`config.mk`:
```
export PLATFORM = ihp-sg13g2
export DESIGN_NAME = operand_fetch
export DESIGN_NICKNAME = d
export VERILOG_FILES = /design/src/rtl/regfile_pkg.sv /design/src/rtl/reg_scoreboard.sv /design/src/rtl/operand_fetch.sv
export SDC_FILE = /design/constraint.sdc
export NUM_CORES = 1
export LEC_CHECK = 0
export BUFFER_PORTS_ARGS = -buffer_cell sg13g2_buf_2
export CAP_MARGIN = 20
export CORE_MARGIN = 20
export CORE_UTILIZATION = 50
export DETAILED_ROUTE_END_ITERATION = 7
export PLACE_DENSITY = 0.75
export SLEW_MARGIN = 20
export SYNTH_ARGS = -nofsm -noshare
export SYNTH_HDL_FRONTEND = slang
export SYNTH_HIERARCHICAL = 1
export SYNTH_SLANG_ARGS = --single-unit
```
`constraint.sdc`:
```
create_clock -name clk -period 2.76 [get_ports clk]
set_input_delay 0.828 -clock clk [delete_from_list [all_inputs] [get_ports clk]]
set_output_delay 0.828 -clock clk [all_outputs]
set_load 0.005 [all_outputs]
```
`src/rtl/regfile_pkg.sv`:
```
// Shared definitions for the register-file read side: sizes, fetch FSM states
// and one-hot helpers used by the scoreboard and the operand mux.
package regfile_pkg;

  localparam int WIDTH = 16;
  localparam int NREGS = 8;
  localparam int IDX_W = 3;
  localparam int CNT_W = 8;

  typedef enum logic [1:0] {
    IDLE  = 2'd0,
    FETCH = 2'd1,
    HOLD  = 2'd2
  } state_e;

  function automatic logic [NREGS-1:0] onehot(input logic [IDX_W-1:0] idx);
    onehot = NREGS'(1) << idx;
  endfunction

  function automatic logic is_onehot(input logic [NREGS-1:0] v);
    is_onehot = (v != '0) && ((v & (v - NREGS'(1))) == '0);
  endfunction

endpackage

```
`src/rtl/reg_scoreboard.sv`:
```
// Busy scoreboard: one bit per register with a write outstanding.
// Only a single-bit write-back enable clears; a set in the same cycle wins.
module reg_scoreboard
  import regfile_pkg::*;
(
  input  logic             clk,
  input  logic             rst,
  input  logic             set_en,
  input  logic [IDX_W-1:0] set_idx,
  input  logic [NREGS-1:0] wb_en,
  output logic [NREGS-1:0] clr_mask,
  output logic [NREGS-1:0] busy
);

  logic [NREGS-1:0] busy_q, busy_d;

  always_comb begin
    clr_mask = is_onehot(wb_en) ? wb_en : '0;
    busy_d   = busy_q & ~clr_mask;
    if (set_en) begin
      busy_d = busy_d | onehot(set_idx);
    end else begin
      busy_d = busy_d;
    end
  end

  always_ff @(posedge clk or posedge rst) begin
    if (rst) begin
      busy_q <= '0;
    end else begin
      busy_q <= busy_d;
    end
  end

  assign busy = busy_q;

endmodule

```
`src/rtl/operand_fetch.sv`:
```
// Operand fetch: reads two sources from the register file, stalls on RAW hazards
// against the busy scoreboard and forwards write-back data as it arrives.
module operand_fetch
  import regfile_pkg::*;
(
  input  logic             clk,
  input  logic             rst,
  input  logic             in_valid,
  output logic             in_ready,
  input  logic [IDX_W-1:0] rs1,
  input  logic [IDX_W-1:0] rs2,
  input  logic [IDX_W-1:0] rd,
  input  logic             rd_we,
  input  logic [WIDTH-1:0] q0,
  input  logic [WIDTH-1:0] q1,
  input  logic [WIDTH-1:0] q2,
  input  logic [WIDTH-1:0] q3,
  input  logic [WIDTH-1:0] q4,
  input  logic [WIDTH-1:0] q5,
  input  logic [WIDTH-1:0] q6,
  input  logic [WIDTH-1:0] q7,
  input  logic [NREGS-1:0] reg_en,
  input  logic [WIDTH-1:0] ALU_result,
  output logic             out_valid,
  input  logic             out_ready,
  output logic [WIDTH-1:0] op_a,
  output logic [WIDTH-1:0] op_b,
  output logic [IDX_W-1:0] out_rd,
  output logic             out_rd_we,
  output logic [NREGS-1:0] busy,
  output logic [CNT_W-1:0] stall_cnt
);

  state_e           state_q, state_d;
  logic [IDX_W-1:0] rs1_q, rs1_d, rs2_q, rs2_d, rd_q, rd_d, out_rd_q, out_rd_d;
  logic             rd_we_q, rd_we_d, out_rd_we_q, out_rd_we_d;
  logic             out_valid_q, out_valid_d, in_ready_q, in_ready_d;
  logic [WIDTH-1:0] op_a_q, op_a_d, op_b_q, op_b_d, src_a, src_b;
  logic [CNT_W-1:0] stall_q, stall_d;
  logic [NREGS-1:0] clr_mask;
  logic             blk_a, blk_b, sb_set;
  logic [WIDTH-1:0] qv [NREGS];

  assign qv[0] = q0;
  assign qv[1] = q1;
  assign qv[2] = q2;
  assign qv[3] = q3;
  assign qv[4] = q4;
  assign qv[5] = q5;
  assign qv[6] = q6;
  assign qv[7] = q7;

  reg_scoreboard u_sb (
    .clk      (clk),
    .rst      (rst),
    .set_en   (sb_set),
    .set_idx  (rd_q),
    .wb_en    (reg_en),
    .clr_mask (clr_mask),
    .busy     (busy)
  );

  always_comb begin
    // A source waiting on a write is released by that same cycle's write-back.
    blk_a = busy[rs1_q] & ~clr_mask[rs1_q];
    blk_b = busy[rs2_q] & ~clr_mask[rs2_q];
    src_a = (reg_en == onehot(rs1_q)) ? ALU_result : qv[rs1_q];
    src_b = (reg_en == onehot(rs2_q)) ? ALU_result : qv[rs2_q];

    state_d     = state_q;
    rs1_d       = rs1_q;
    rs2_d       = rs2_q;
    rd_d        = rd_q;
    rd_we_d     = rd_we_q;
    out_valid_d = out_valid_q;
    op_a_d      = op_a_q;
    op_b_d      = op_b_q;
    out_rd_d    = out_rd_q;
    out_rd_we_d = out_rd_we_q;
    stall_d     = stall_q;
    sb_set      = 1'b0;

    case (state_q)
      IDLE: begin
        if (in_valid) begin
          rs1_d   = rs1;
          rs2_d   = rs2;
          rd_d    = rd;
          rd_we_d = rd_we;
          state_d = FETCH;
        end else begin
          state_d = IDLE;
        end
      end
      FETCH: begin
        if (blk_a || blk_b) begin
          if (stall_q != '1) begin
            stall_d = stall_q + CNT_W'(1);
          end else begin
            stall_d = stall_q;
          end
        end else begin
          op_a_d      = src_a;
          op_b_d      = src_b;
          out_rd_d    = rd_q;
          out_rd_we_d = rd_we_q;
          out_valid_d = 1'b1;
          sb_set      = rd_we_q;
          state_d     = HOLD;
        end
      end
      HOLD: begin
        if (out_ready) begin
          out_valid_d = 1'b0;
          state_d     = IDLE;
        end else begin
          state_d = HOLD;
        end
      end
      default: begin
        out_valid_d = 1'b0;
        state_d     = IDLE;
      end
    endcase

    in_ready_d = (state_d == IDLE);
  end

  always_ff @(posedge clk or posedge rst) begin
    if (rst) begin
      state_q     <= IDLE;
      rs1_q       <= '0;
      rs2_q       <= '0;
      rd_q        <= '0;
      rd_we_q     <= 1'b0;
      out_valid_q <= 1'b0;
      op_a_q      <= '0;
      op_b_q      <= '0;
      out_rd_q    <= '0;
      out_rd_we_q <= 1'b0;
      stall_q     <= '0;
      in_ready_q  <= 1'b1;
    end else begin
      state_q     <= state_d;
      rs1_q       <= rs1_d;
      rs2_q       <= rs2_d;
      rd_q        <= rd_d;
      rd_we_q     <= rd_we_d;
      out_valid_q <= out_valid_d;
      op_a_q      <= op_a_d;
      op_b_q      <= op_b_d;
      out_rd_q    <= out_rd_d;
      out_rd_we_q <= out_rd_we_d;
      stall_q     <= stall_d;
      in_ready_q  <= in_ready_d;
    end
  end

  assign in_ready  = in_ready_q;
  assign out_valid = out_valid_q;
  assign op_a      = op_a_q;
  assign op_b      = op_b_q;
  assign out_rd    = out_rd_q;
  assign out_rd_we = out_rd_we_q;
  assign stall_cnt = stall_q;

endmodule
```
; Word-level counts from Yosys, hierarchy flattened
; Index checks and enable logic that the tools add are counted.
[word_totals]
regBits = 66
inputBits = 166
output_inout_bits = 54
word_cells = 78
[classes]
addsub = 2
order_cmp = 4
n_eq_ne = 7
n_shift = 3
mux = 27
n_bitwise = 12
reduce_logical = 10
[ops]
columns = op, count
row1 = $bmux W16 S3, 2
row2 = $mux W16, 6
row3 = $shl A1 B3 Y8 const A, 3
row4 = $and A8 B8 Y8, 2
row5 = $eq A8 B8 Y1, 2
row6 = $mux W8, 2
row7 = $bmux W1 S3, 4
row8 = $mux W1, 9
row9 = $add A8 B1 Y8 const B, 1
row10 = $ge A4 B4 Y1 const B, 2
row11 = $logic_not A8 Y1, 1
row12 = $lt A3 B4 Y1 const B, 2
row13 = $ne A8 B8 Y1 const B, 1
row14 = $not A3 Y4, 2
row15 = $not A8 Y8, 1
row16 = $or A8 B8 Y8, 1
row17 = $reduce_bool A8 Y1, 1
row18 = $sub A8 B1 Y8 const B, 1
row19 = $pmux W2 S3, 1
row20 = $reduce_and A3 Y1, 2
row21 = $logic_not A2 Y1, 2
row22 = $mux W2, 2
row23 = $ne A2 B2 Y1 const B, 2
row24 = $not A1 Y1, 4
row25 = 7 further kinds, 9

; Logic depth before layout (Yosys ltp)
; Gate-level depths: netlist of run 1.
[depth]
word_depth = 13
ltp_mapped = 14
depth_no_buf = 13

; Hierarchy
; Netlist of run 1, hierarchy kept.
[by_module_without_submodules]
columns = module, n_inst, cells_per_inst, area_per_inst_um2, seq_area_each_um2
row1 = operand_fetch, 1, 475, 9438.4, 2841.4
row2 = reg_scoreboard, 1, 64, 916.3, 391.9

; Least setup slack after synthesis of run 1
; OpenSTA, ideal clock, no wires.
[synth_path]
kind = input-to-reg
startpoint = in reg_en[4]
endpoint = reg u_sb.busy_q[4], in the netlist u_sb/busy[4]
setup_time_ns = 0.117
t_arrival_ns = 2.347
required_ns = 2.643
slack_ns = 0.297
path_stages = 14
n_path_buf = 1
path_cell_list = nor3_2 and4_1 a221oi_1 nand3b_1 inv_1 nand2b_1 mux4_1 nand2_1 a221oi_1 buf_2 and2_1 nand2_1 nor3_1 a21o_1
[synth_between]
elab_chain_len = 13
elab_cells_between_ends = 21
classes_between = 1 x add/sub / 8 x mux / 8 x bitwise / 4 x reduce/logical
[synth_rtl]
columns = item, line_no
row1 = from (decl), operand_fetch.sv:22  ; input logic [NREGS-1:0] reg_en,
row2 = $sub A8 B1 Y8, regfile_pkg.sv:21  ; is_onehot = (v != '0) && ((v & (v - NREGS'(1))) == '0);
row3 = $and A8 B8 Y8, regfile_pkg.sv:21
row4 = $logic_not A8 Y1, regfile_pkg.sv:21
row5 = $logic_and A1 B1 Y1 *, regfile_pkg.sv:21
row6 = $mux W8 *, reg_scoreboard.sv:18  ; clr_mask = is_onehot(wb_en) ? wb_en : '0;
row7 = net clr_mask[5], operand_fetch.sv:40  ; logic [NREGS-1:0] clr_mask;
row8 = $bmux W1 S3 (on tied branches), "operand_fetch.sv:65, operand_fetch.sv:66"
row9 = $mux W1 (on tied branches), "operand_fetch.sv:65, operand_fetch.sv:66"
row10 = $not A1 Y1 (on tied branches), "operand_fetch.sv:65, operand_fetch.sv:66"
row11 = $and A1 B1 Y1 (on tied branches), "operand_fetch.sv:65, operand_fetch.sv:66"
row12 = $logic_or A1 B1 Y1 *, operand_fetch.sv:96  ; if (blk_a || blk_b) begin
row13 = $mux W1 *, operand_fetch.sv:96
row14 = $mux W1 *, operand_fetch.sv:83  ; case (state_q)
row15 = net sb_set, operand_fetch.sv:41  ; logic blk_a, blk_b, sb_set;
row16 = $mux W8 *, reg_scoreboard.sv:20  ; if (set_en) begin
row17 = net u_sb.busy_d[4], reg_scoreboard.sv:15  ; logic [NREGS-1:0] busy_q, busy_d;
row18 = to (signal assigned), reg_scoreboard.sv:31  ; busy_q <= busy_d;
row19 = to (decl), reg_scoreboard.sv:15
; The timed path passes the listed nets; every way through them passes the cells marked *. The select of a mux whose other input is x is not followed.
; A chain may end at the register's enable or synchronous reset.

; Final worst setup path of run 1
[layout_path]
startpoint = in reg_en[0]
endpoint = reg op_b_q[2], in the netlist op_b[2]
[layout_between]
elab_chain_len = 12
elab_cells_between_ends = 19
classes_between = 1 x add/sub / 1 x eq/ne / 6 x mux / 6 x bitwise / 5 x reduce/logical
[layout_rtl]
columns = item, line_no
row1 = $sub A8 B1 Y8, regfile_pkg.sv:21
row2 = $and A8 B8 Y8, regfile_pkg.sv:21
row3 = $logic_not A8 Y1, regfile_pkg.sv:21
row4 = $logic_and A1 B1 Y1 *, regfile_pkg.sv:21
row5 = $mux W8 *, reg_scoreboard.sv:18
row6 = net clr_mask[5], operand_fetch.sv:40
row7 = $bmux W1 S3 (on tied branches), "operand_fetch.sv:65, operand_fetch.sv:66"
row8 = $mux W1 (on tied branches), "operand_fetch.sv:65, operand_fetch.sv:66"
row9 = $not A1 Y1 (on tied branches), "operand_fetch.sv:65, operand_fetch.sv:66"
row10 = $and A1 B1 Y1 (on tied branches), "operand_fetch.sv:65, operand_fetch.sv:66"
row11 = $logic_or A1 B1 Y1 *, operand_fetch.sv:96
row12 = $not A1 Y1 (no source line) *, --
row13 = $reduce_and A2 Y1 (no source line) *, --
row14 = to (signal assigned), operand_fetch.sv:151  ; op_b_q <= op_b_d;
row15 = to (decl), operand_fetch.sv:38  ; logic [WIDTH-1:0] op_a_q, op_a_d, op_b_q, op_b_d, src_a, src_b;
; Marks and branches as above.

==> flow_summary_export.csv, run 1 <==
group,metric,value,unit
final_layout,num_antenna_cells,0,
routing,vias_per_cell,6.58,
worst_setup_path,crit_type,"input port to flop",
pwr,powerDensity,525,mW/mm²
timing,final_period_minus_worst_setup_slack,2.49,ns
global_route,grt_max_degree,17,
routing,maxUsedRoutingLayer,"Metal4",
global_route,final_global_route_overflow_total,0,
routing,detailedRoute.firstIterationViolations,354,
routing,route.vias.total,5368,
timing,timing.final.setup_violations,0,
global_route,grt_first_pass_wirelength,42200,µm
cts,worst_skew_pair.late_latency,0.29,ns
routing,detail_route.drc_violations,0,
yosys,synth_nets,705,
yosys,post_synth_most_frequent_cells,"mux4_1, dfrbpq_1, o21ai_1",
worst_setup_path,endpoint_kind,"flop",
yosys,synth-warning-count,4,
worst_setup_path,critical_path_required,2.93,ns
timing,slew_headroom,83.8,%
final_layout,drive_gt1_share,31.3,%
placement,detailed_place_hpwl,24300,µm
yosys,synth-seq-area-share,31.2,%
cts,cts_root_buffer,"buf_8",
final_layout,multi_input_comb_area,0.00633,mm²
outcome,violations,"max-fanout violations",
routing,drt-total-wl,28900,µm
timing,fanout_violations,1,
worst_setup_path,worstPathBufferInverterCount,4,
global_route,antenna_found_initial,0,
cts,cts_sinks,66,
final_layout,fill_cells,957,
cts,cts_repair_resize_count,0,
final_layout,seqCellArea,0.00323,mm²
cts,numCtsBuffers,17,
timing,hold_violations,0,
die,core_area,0.0201,mm²
outcome,run_status,"finished with violations",
cts,cts-hold-fix-buffers,0,
final_layout,post_route_core_utilization,65.5,%
worst_hold_path,worstHoldPathType,"flop to flop",
final_layout,finish.net_count,970,
routing,antenna_left,0,
worst_setup_path,cp_top_family,"simple AND/OR/NAND/NOR gates",
worst_setup_path,worst_stage_delay_on_the_critical_path,0.21,ns
pwr,irDropWorstVdd,6.59,mV
placement,io_buffer_count,219,
cts,post-cts-setup-buffers,0,
yosys,synth_cell_type_count,35,
job,max_cap_violations,0,
worst_setup_path,arrival,2.66,ns
placement,place.gp.congestion,0.603,
global_route,via_count_of_the_first_global_routing_pass,5598,
worst_setup_path,worstSetupStartpointType,"input port",
yosys,synth_cells,539,
timing,worst_hold_slack,0.291,ns
routing,wl_per_cell,35.4,µm
routing,route.metal3.wl,12600,µm
die,die_h,184,µm
pwr,p_leak,540,nW
global_route,grt_use_total,11.3,%
cts,tritoncts_clock_tree,"done",
die,num_rows,37,
timing,final_ws_setup,0.272,ns
die,ioPinCount,220,
routing,detail_route.first_pass.iterations,4,
worst_setup_path,worstPathCellList,"buf_2, nor3_2, and4_1, a221oi_1, nand3b_1, inv_1, nand2b_1, mux4_1, nand2_1, a221oi_1, buf_2, buf_1, mux2_1",
routing,route.layer.metal2.wl,15200,µm
timing,setup_tns,0,ns
yosys,synth_seq_cells,66,
cts,cts_max_path_buffers,2,
timing,max_clock_freq,0.402,GHz
cts,ctsHtreeMaxLevel,4,
timing,max_transition_viols_final,0,
yosys,synthDominantCellAreaShare,31.2,%
timing,transition_time_at_the_pin_with_the_least_slew_margin,0.406,ns
timing,period_share,90.2,%
yosys,synthesis.area_per_instance,19.2,µm²
die,start_util,51.6,%
yosys,syn_area,0.0104,mm²
worst_setup_path,crit_slowest_cell,"a221oi_1",
timing,rsz0062_at_grt,"false",
die,tap_cell_instance_count,0,
die,die_area,0.0338,mm²
placement,pre_cts_slack,0.0195,ns
yosys,yosysMostFrequentCell,"mux4_1",
routing,dr_wl_metal4,1130,µm
yosys,synth.largest_area_cell,"dfrbpq_1",
worst_setup_path,cp_max_fo,8,
cts,clk_pin_slew_worst_paths,0.03,ns
yosys,synth_top_cells_by_area,"dfrbpq_1, mux4_1, mux2_1, o21ai_1, nand2b_1",
die,dieWidth,184,µm
timing,fin_skew,0.0103,ns
yosys,ys_dominant_reg_cell,"dfrbpq_1",
final_layout,area_growth_syn_to_layout,26.9,%
[worst reg2reg max path: stages (launching register included)]
cell	delay, ns
dfrbpq_1	0.28
buf_1	0.24
buf_1	0.27
buf_1	0.28
buf_1	0.28
mux4_1	0.21
and2_1	0.09
a221oi_1	0.13
o21ai_1	0.10
[registers in the layout, summed over array words and instances (netlist names)]
signal	count
op_a	16
u_sb/busy	8
rd_we_q	1
rs1_q	3
out_rd	3
rs2_q	3
op_b	16
state_q	2
stall_cnt	8
rd_q	3
out_valid	1
in_ready	1
out_rd_we	1
[report_power, final]
group / switching [mW] / internal [mW]
registers: 0.234 / 1.94
clock network: 0.374 / 0.881
logic: 1.45 / 2.01
[layer usage]
metal	vias to the layer above	track usage (%)
Metal2	2502	29.0
Metal5	-	0
Metal3	165	17.3
Metal1	2701	-
Metal4	0	0.188
[metrics by stage]
step | cells | total power [mW] | cell area [µm²]
floorplan | 539 | 4.81 | 10400
global placement | 785 | 5.54 | 12300
detailed placement | 785 | 5.63 | 12300
CTS | 816 | 6.90 | 13100
global route | 816 | 7.22 | 13100
finish | 816 | 6.89 | 13100
[cells in the final DEF (no fill, tap or decap), types with 8 or more instances in the layout]
| cell | n |
|---|---|
| buf_2 | 226 |
| mux4_1 | 67 |
| o21ai_1 | 66 |
| dfrbpq_1 | 66 |
| buf_1 | 66 |
| mux2_1 | 65 |
| inv_1 | 49 |
| nand2b_1 | 36 |
| a221oi_1 | 21 |
| nand2_1 | 20 |
| and2_1 | 20 |
| nor2_1 | 17 |
| buf_16 | 16 |
| nor3_1 | 9 |
| or2_1 | 8 |
| a21o_1 | 8 |
[cell type report]
| type | count | share of cell area (%) |
|---|---|---|
| repair buffers | 293 | 19.4 |
| clock inverters | 14 | 0.580 |
| clock buffers | 17 | 5.70 |
| multi-input cells | 389 | 48.1 |
| inverters | 37 | 1.56 |
| flip-flops and latches | 66 | 24.6 |
[cell families after synthesis]
group / share of synthesized area [%]
compound gates: 10.9
flops: 31.2
mux: 36.0
buf+inv: 7.69
simple gates: 13.3
xor+xnor: 0.841
[path summary, 6_finish.rpt]
kind                                           start              endpoint  slack [ns]  cells past startpoint
worst max-delay path                       reg_en[0]   op_b[2]$_DFFE_PP0P_        0.27                     13
worst min-delay path             op_a[6]$_DFFE_PP0P_   op_a[6]$_DFFE_PP0P_        0.29                      2
worst max register to register  rs1_q[1]$_DFFE_PP0P_   op_a[1]$_DFFE_PP0P_        0.76                      8
worst min register to register   op_a[6]$_DFFE_PP0P_   op_a[6]$_DFFE_PP0P_        0.29                      2
max in group asynchronous                        rst  op_b[14]$_DFFE_PP0P_        1.32                      4
min in group asynchronous                        rst   rd_q[1]$_DFFE_PP0P_        0.85                      2
(Power assumes the default switching activity.)
==> inputs of run 2 (changes only) <==
BUFFER_PORTS_ARGS = -buffer_cell sg13g2_buf_4   (was -buffer_cell sg13g2_buf_2)
==> run 2 against run 1 <==
- the run still ends with max-fanout violations unresolved
- utilization up 5.9 points
- routed wire length up 1.6%
- clock skew up 0.0017 ns
- total power up 2.8%
- cell area up 9.0%
- sequential power about the same
==> flow_summary_export.csv, run 2 (synthesis results as in run 1) <==
group,metric,value,unit
timing,period_share,92.2,%
pwr,p_leak,492,nW
cts,cts-hold-fix-buffers,0,
timing,fanout_violations,1,
routing,detail_route.drc_violations,0,
die,core_area,0.0201,mm²
cts,post-cts-setup-buffers,0,
outcome,run_status,"finished with violations",
global_route,final_global_route_overflow_total,0,
worst_setup_path,worstPathCellList,"buf_4, nor3_2, and4_1, a221oi_1, nand3b_1, inv_1, nand2b_1, mux4_1, nand2_1, a221oi_1, and2_1, nand2b_1, nor3_1, a21o_1",
pwr,swShare,29.2,%
pwr,power.internal,5.02,mW
timing,max_clock_freq,0.393,GHz
cts,cts_root_buffer,"buf_8",
die,dieWidth,184,µm
die,ioPinCount,220,
timing,timing.final.setup_violations,0,
timing,slew_headroom,83.7,%
routing,drt-total-wl,29300,µm
routing,detailedRoute.firstIterationViolations,342,
pwr,irDropWorstVdd,9.55,mV
cts,cts_max_path_buffers,2,
worst_setup_path,critical_path_required,2.93,ns
timing,final_period_minus_worst_setup_slack,2.54,ns
worst_hold_path,end_point_of_the_worst_hold_path,"stall_cnt[3]$_DFFE_PP0P_",
worst_setup_path,worst_stage_delay_on_the_critical_path,0.24,ns
job,max_cap_violations,0,
cts,clk_pin_slew_worst_paths,0.03,ns
worst_setup_path,crit_slowest_cell,"a221oi_1",
cts,worst_skew_pair.late_latency,0.29,ns
routing,route.vias.total,5387,
timing,hold_violations,0,
final_layout,num_antenna_cells,0,
die,tap_cell_instance_count,0,
timing,worst_hold_slack,0.290,ns
worst_setup_path,r2r_setup_slack,0.76,ns
routing,detail_route.first_pass.iterations,4,
worst_hold_path,min_delay_path_depth,1,
global_route,via_count_of_the_first_global_routing_pass,5723,
timing,fin_skew,0.0120,ns
placement,detailed_place_hpwl,25300,µm
routing,wl_per_cell,35.9,µm
pwr,powerDensity,495,mW/mm²
worst_hold_path,worstHoldPathType,"flop to flop",
final_layout,finish.net_count,972,
final_layout,area_growth_syn_to_layout,38.4,%
die,num_rows,37,
die,die_h,184,µm
final_layout,drive_gt1_share,30.7,%
global_route,antenna_found_initial,0,
final_layout,post_route_core_utilization,71.4,%
global_route,grt_use_total,11.6,%
worst_setup_path,arrival,2.71,ns
cts,numCtsBuffers,17,
final_layout,most_frequent_cells_in_the_layout,"buf_4, buf_1, mux4_1",
outcome,violations,"max-fanout violations",
cts,ctsHtreeMaxLevel,4,
pwr,sequentialPowerShare,30.8,%
routing,vias_per_cell,6.59,
worst_setup_path,endpoint_kind,"flop",
worst_setup_path,crit_type,"input port to flop",
final_layout,layout_commonest_cell,"buf_4",
timing,transition_time_at_the_pin_with_the_least_slew_margin,0.408,ns
cts,cts_sinks,66,
placement,place.gp.congestion,0.601,
cts,tritoncts_clock_tree,"done",
worst_setup_path,r2r-start,"rs2_q[0]$_DFFE_PP0P_",
worst_setup_path,r2r-end,"op_b[9]$_DFFE_PP0P_",
pwr,clock_power_share,17.6,%
timing,max_transition_viols_final,0,
pwr,switchingPower,2.07,mW
routing,antenna_left,0,
cts,cts_repair_resize_count,0,
worst_setup_path,worstSetupStartpointType,"input port",
worst_hold_path,timing.hold.worst.start,"stall_cnt[3]$_DFFE_PP0P_",
global_route,grt_max_degree,17,
timing,rsz0062_at_grt,"false",
placement,io_buffer_count,219,
global_route,grt_first_pass_wirelength,43400,µm
die,die_area,0.0338,mm²
pwr,power.combinational.fraction,51.7,%
worst_setup_path,reg2reg_depth,7,
worst_setup_path,cp_max_fo,7,
die,start_util,51.6,%
[run 2: worst max-delay path by stage]
| stage | from | to | slack, ns | cells after the start |
|---|---|---|---|---|
| global route | reg_en[2] | u_sb/busy[0]$_DFF_PP0_ | 0.02 | 14 |
| CTS | reg_en[2] | u_sb/busy[0]$_DFF_PP0_ | 0.22 | 14 |
| detailed placement | reg_en[2] | op_b[7]$_DFFE_PP0P_ | -0.04 | 13 |
| floorplan | reg_en[4] | u_sb/busy[4]$_DFF_PP0_ | 0.30 | 14 |
| global placement | reg_en[2] | op_b[7]$_DFFE_PP0P_ | 0.07 | 13 |
| finish | reg_en[2] | u_sb/busy[0]$_DFF_PP0_ | 0.22 | 14 |
[run 2: cell type report]
type	count	area, µm²
clock buffer	17	749
clock inverter	14	76.2
fill	895	5750
inverter	37	205
multi-input combinational	389	6330
sequential	66	3230
timing repair buffer	295	3740
[run 2: power by group through the flow]
stage	clock network, mW	logic, mW	registers, mW
floorplan	0	2.71	2.10
global placement	0	3.59	2.18
detailed placement	0	3.66	2.19
CTS	1.26	3.67	2.19
global route	1.30	3.91	2.23
finish	1.25	3.66	2.18
[run 2: layer usage]
metal | track usage, % | vias up | routed length (µm)
Metal5 | 0 | - | 8
Metal1 | - | 2712 | -
Metal3 | 17.6 | 186 | 12600
Metal2 | 30.0 | 2487 | 15300
Metal4 | 0.282 | 2 | 1360
[run 2: metrics by stage]
| stage | setup TNS (ns) | power, mW | std cells | setup WS [ns] | area (µm²) |
|---|---|---|---|---|---|
| 3_5_place_dp | -0.357 | 5.85 | 787 | -0.0378 | 13500 |
| 2_1_floorplan | 0 | 4.81 | 539 | 0.297 | 10400 |
| 4_1_cts | 0 | 7.12 | 818 | 0.220 | 14300 |
| 5_1_grt | 0 | 7.43 | 818 | 0.0226 | 14300 |
| 3_3_place_gp | 0 | 5.77 | 787 | 0.0698 | 13500 |
| 6_report | 0 | 7.09 | 818 | 0.215 | 14300 |
[run 2: critical path: cells and delay by family]
family / cells / cell delay, ns
compound gates: 3 / 0.42
buf+inv: 2 / 0.13
mux: 1 / 0.19
simple gates: 8 / 1.14
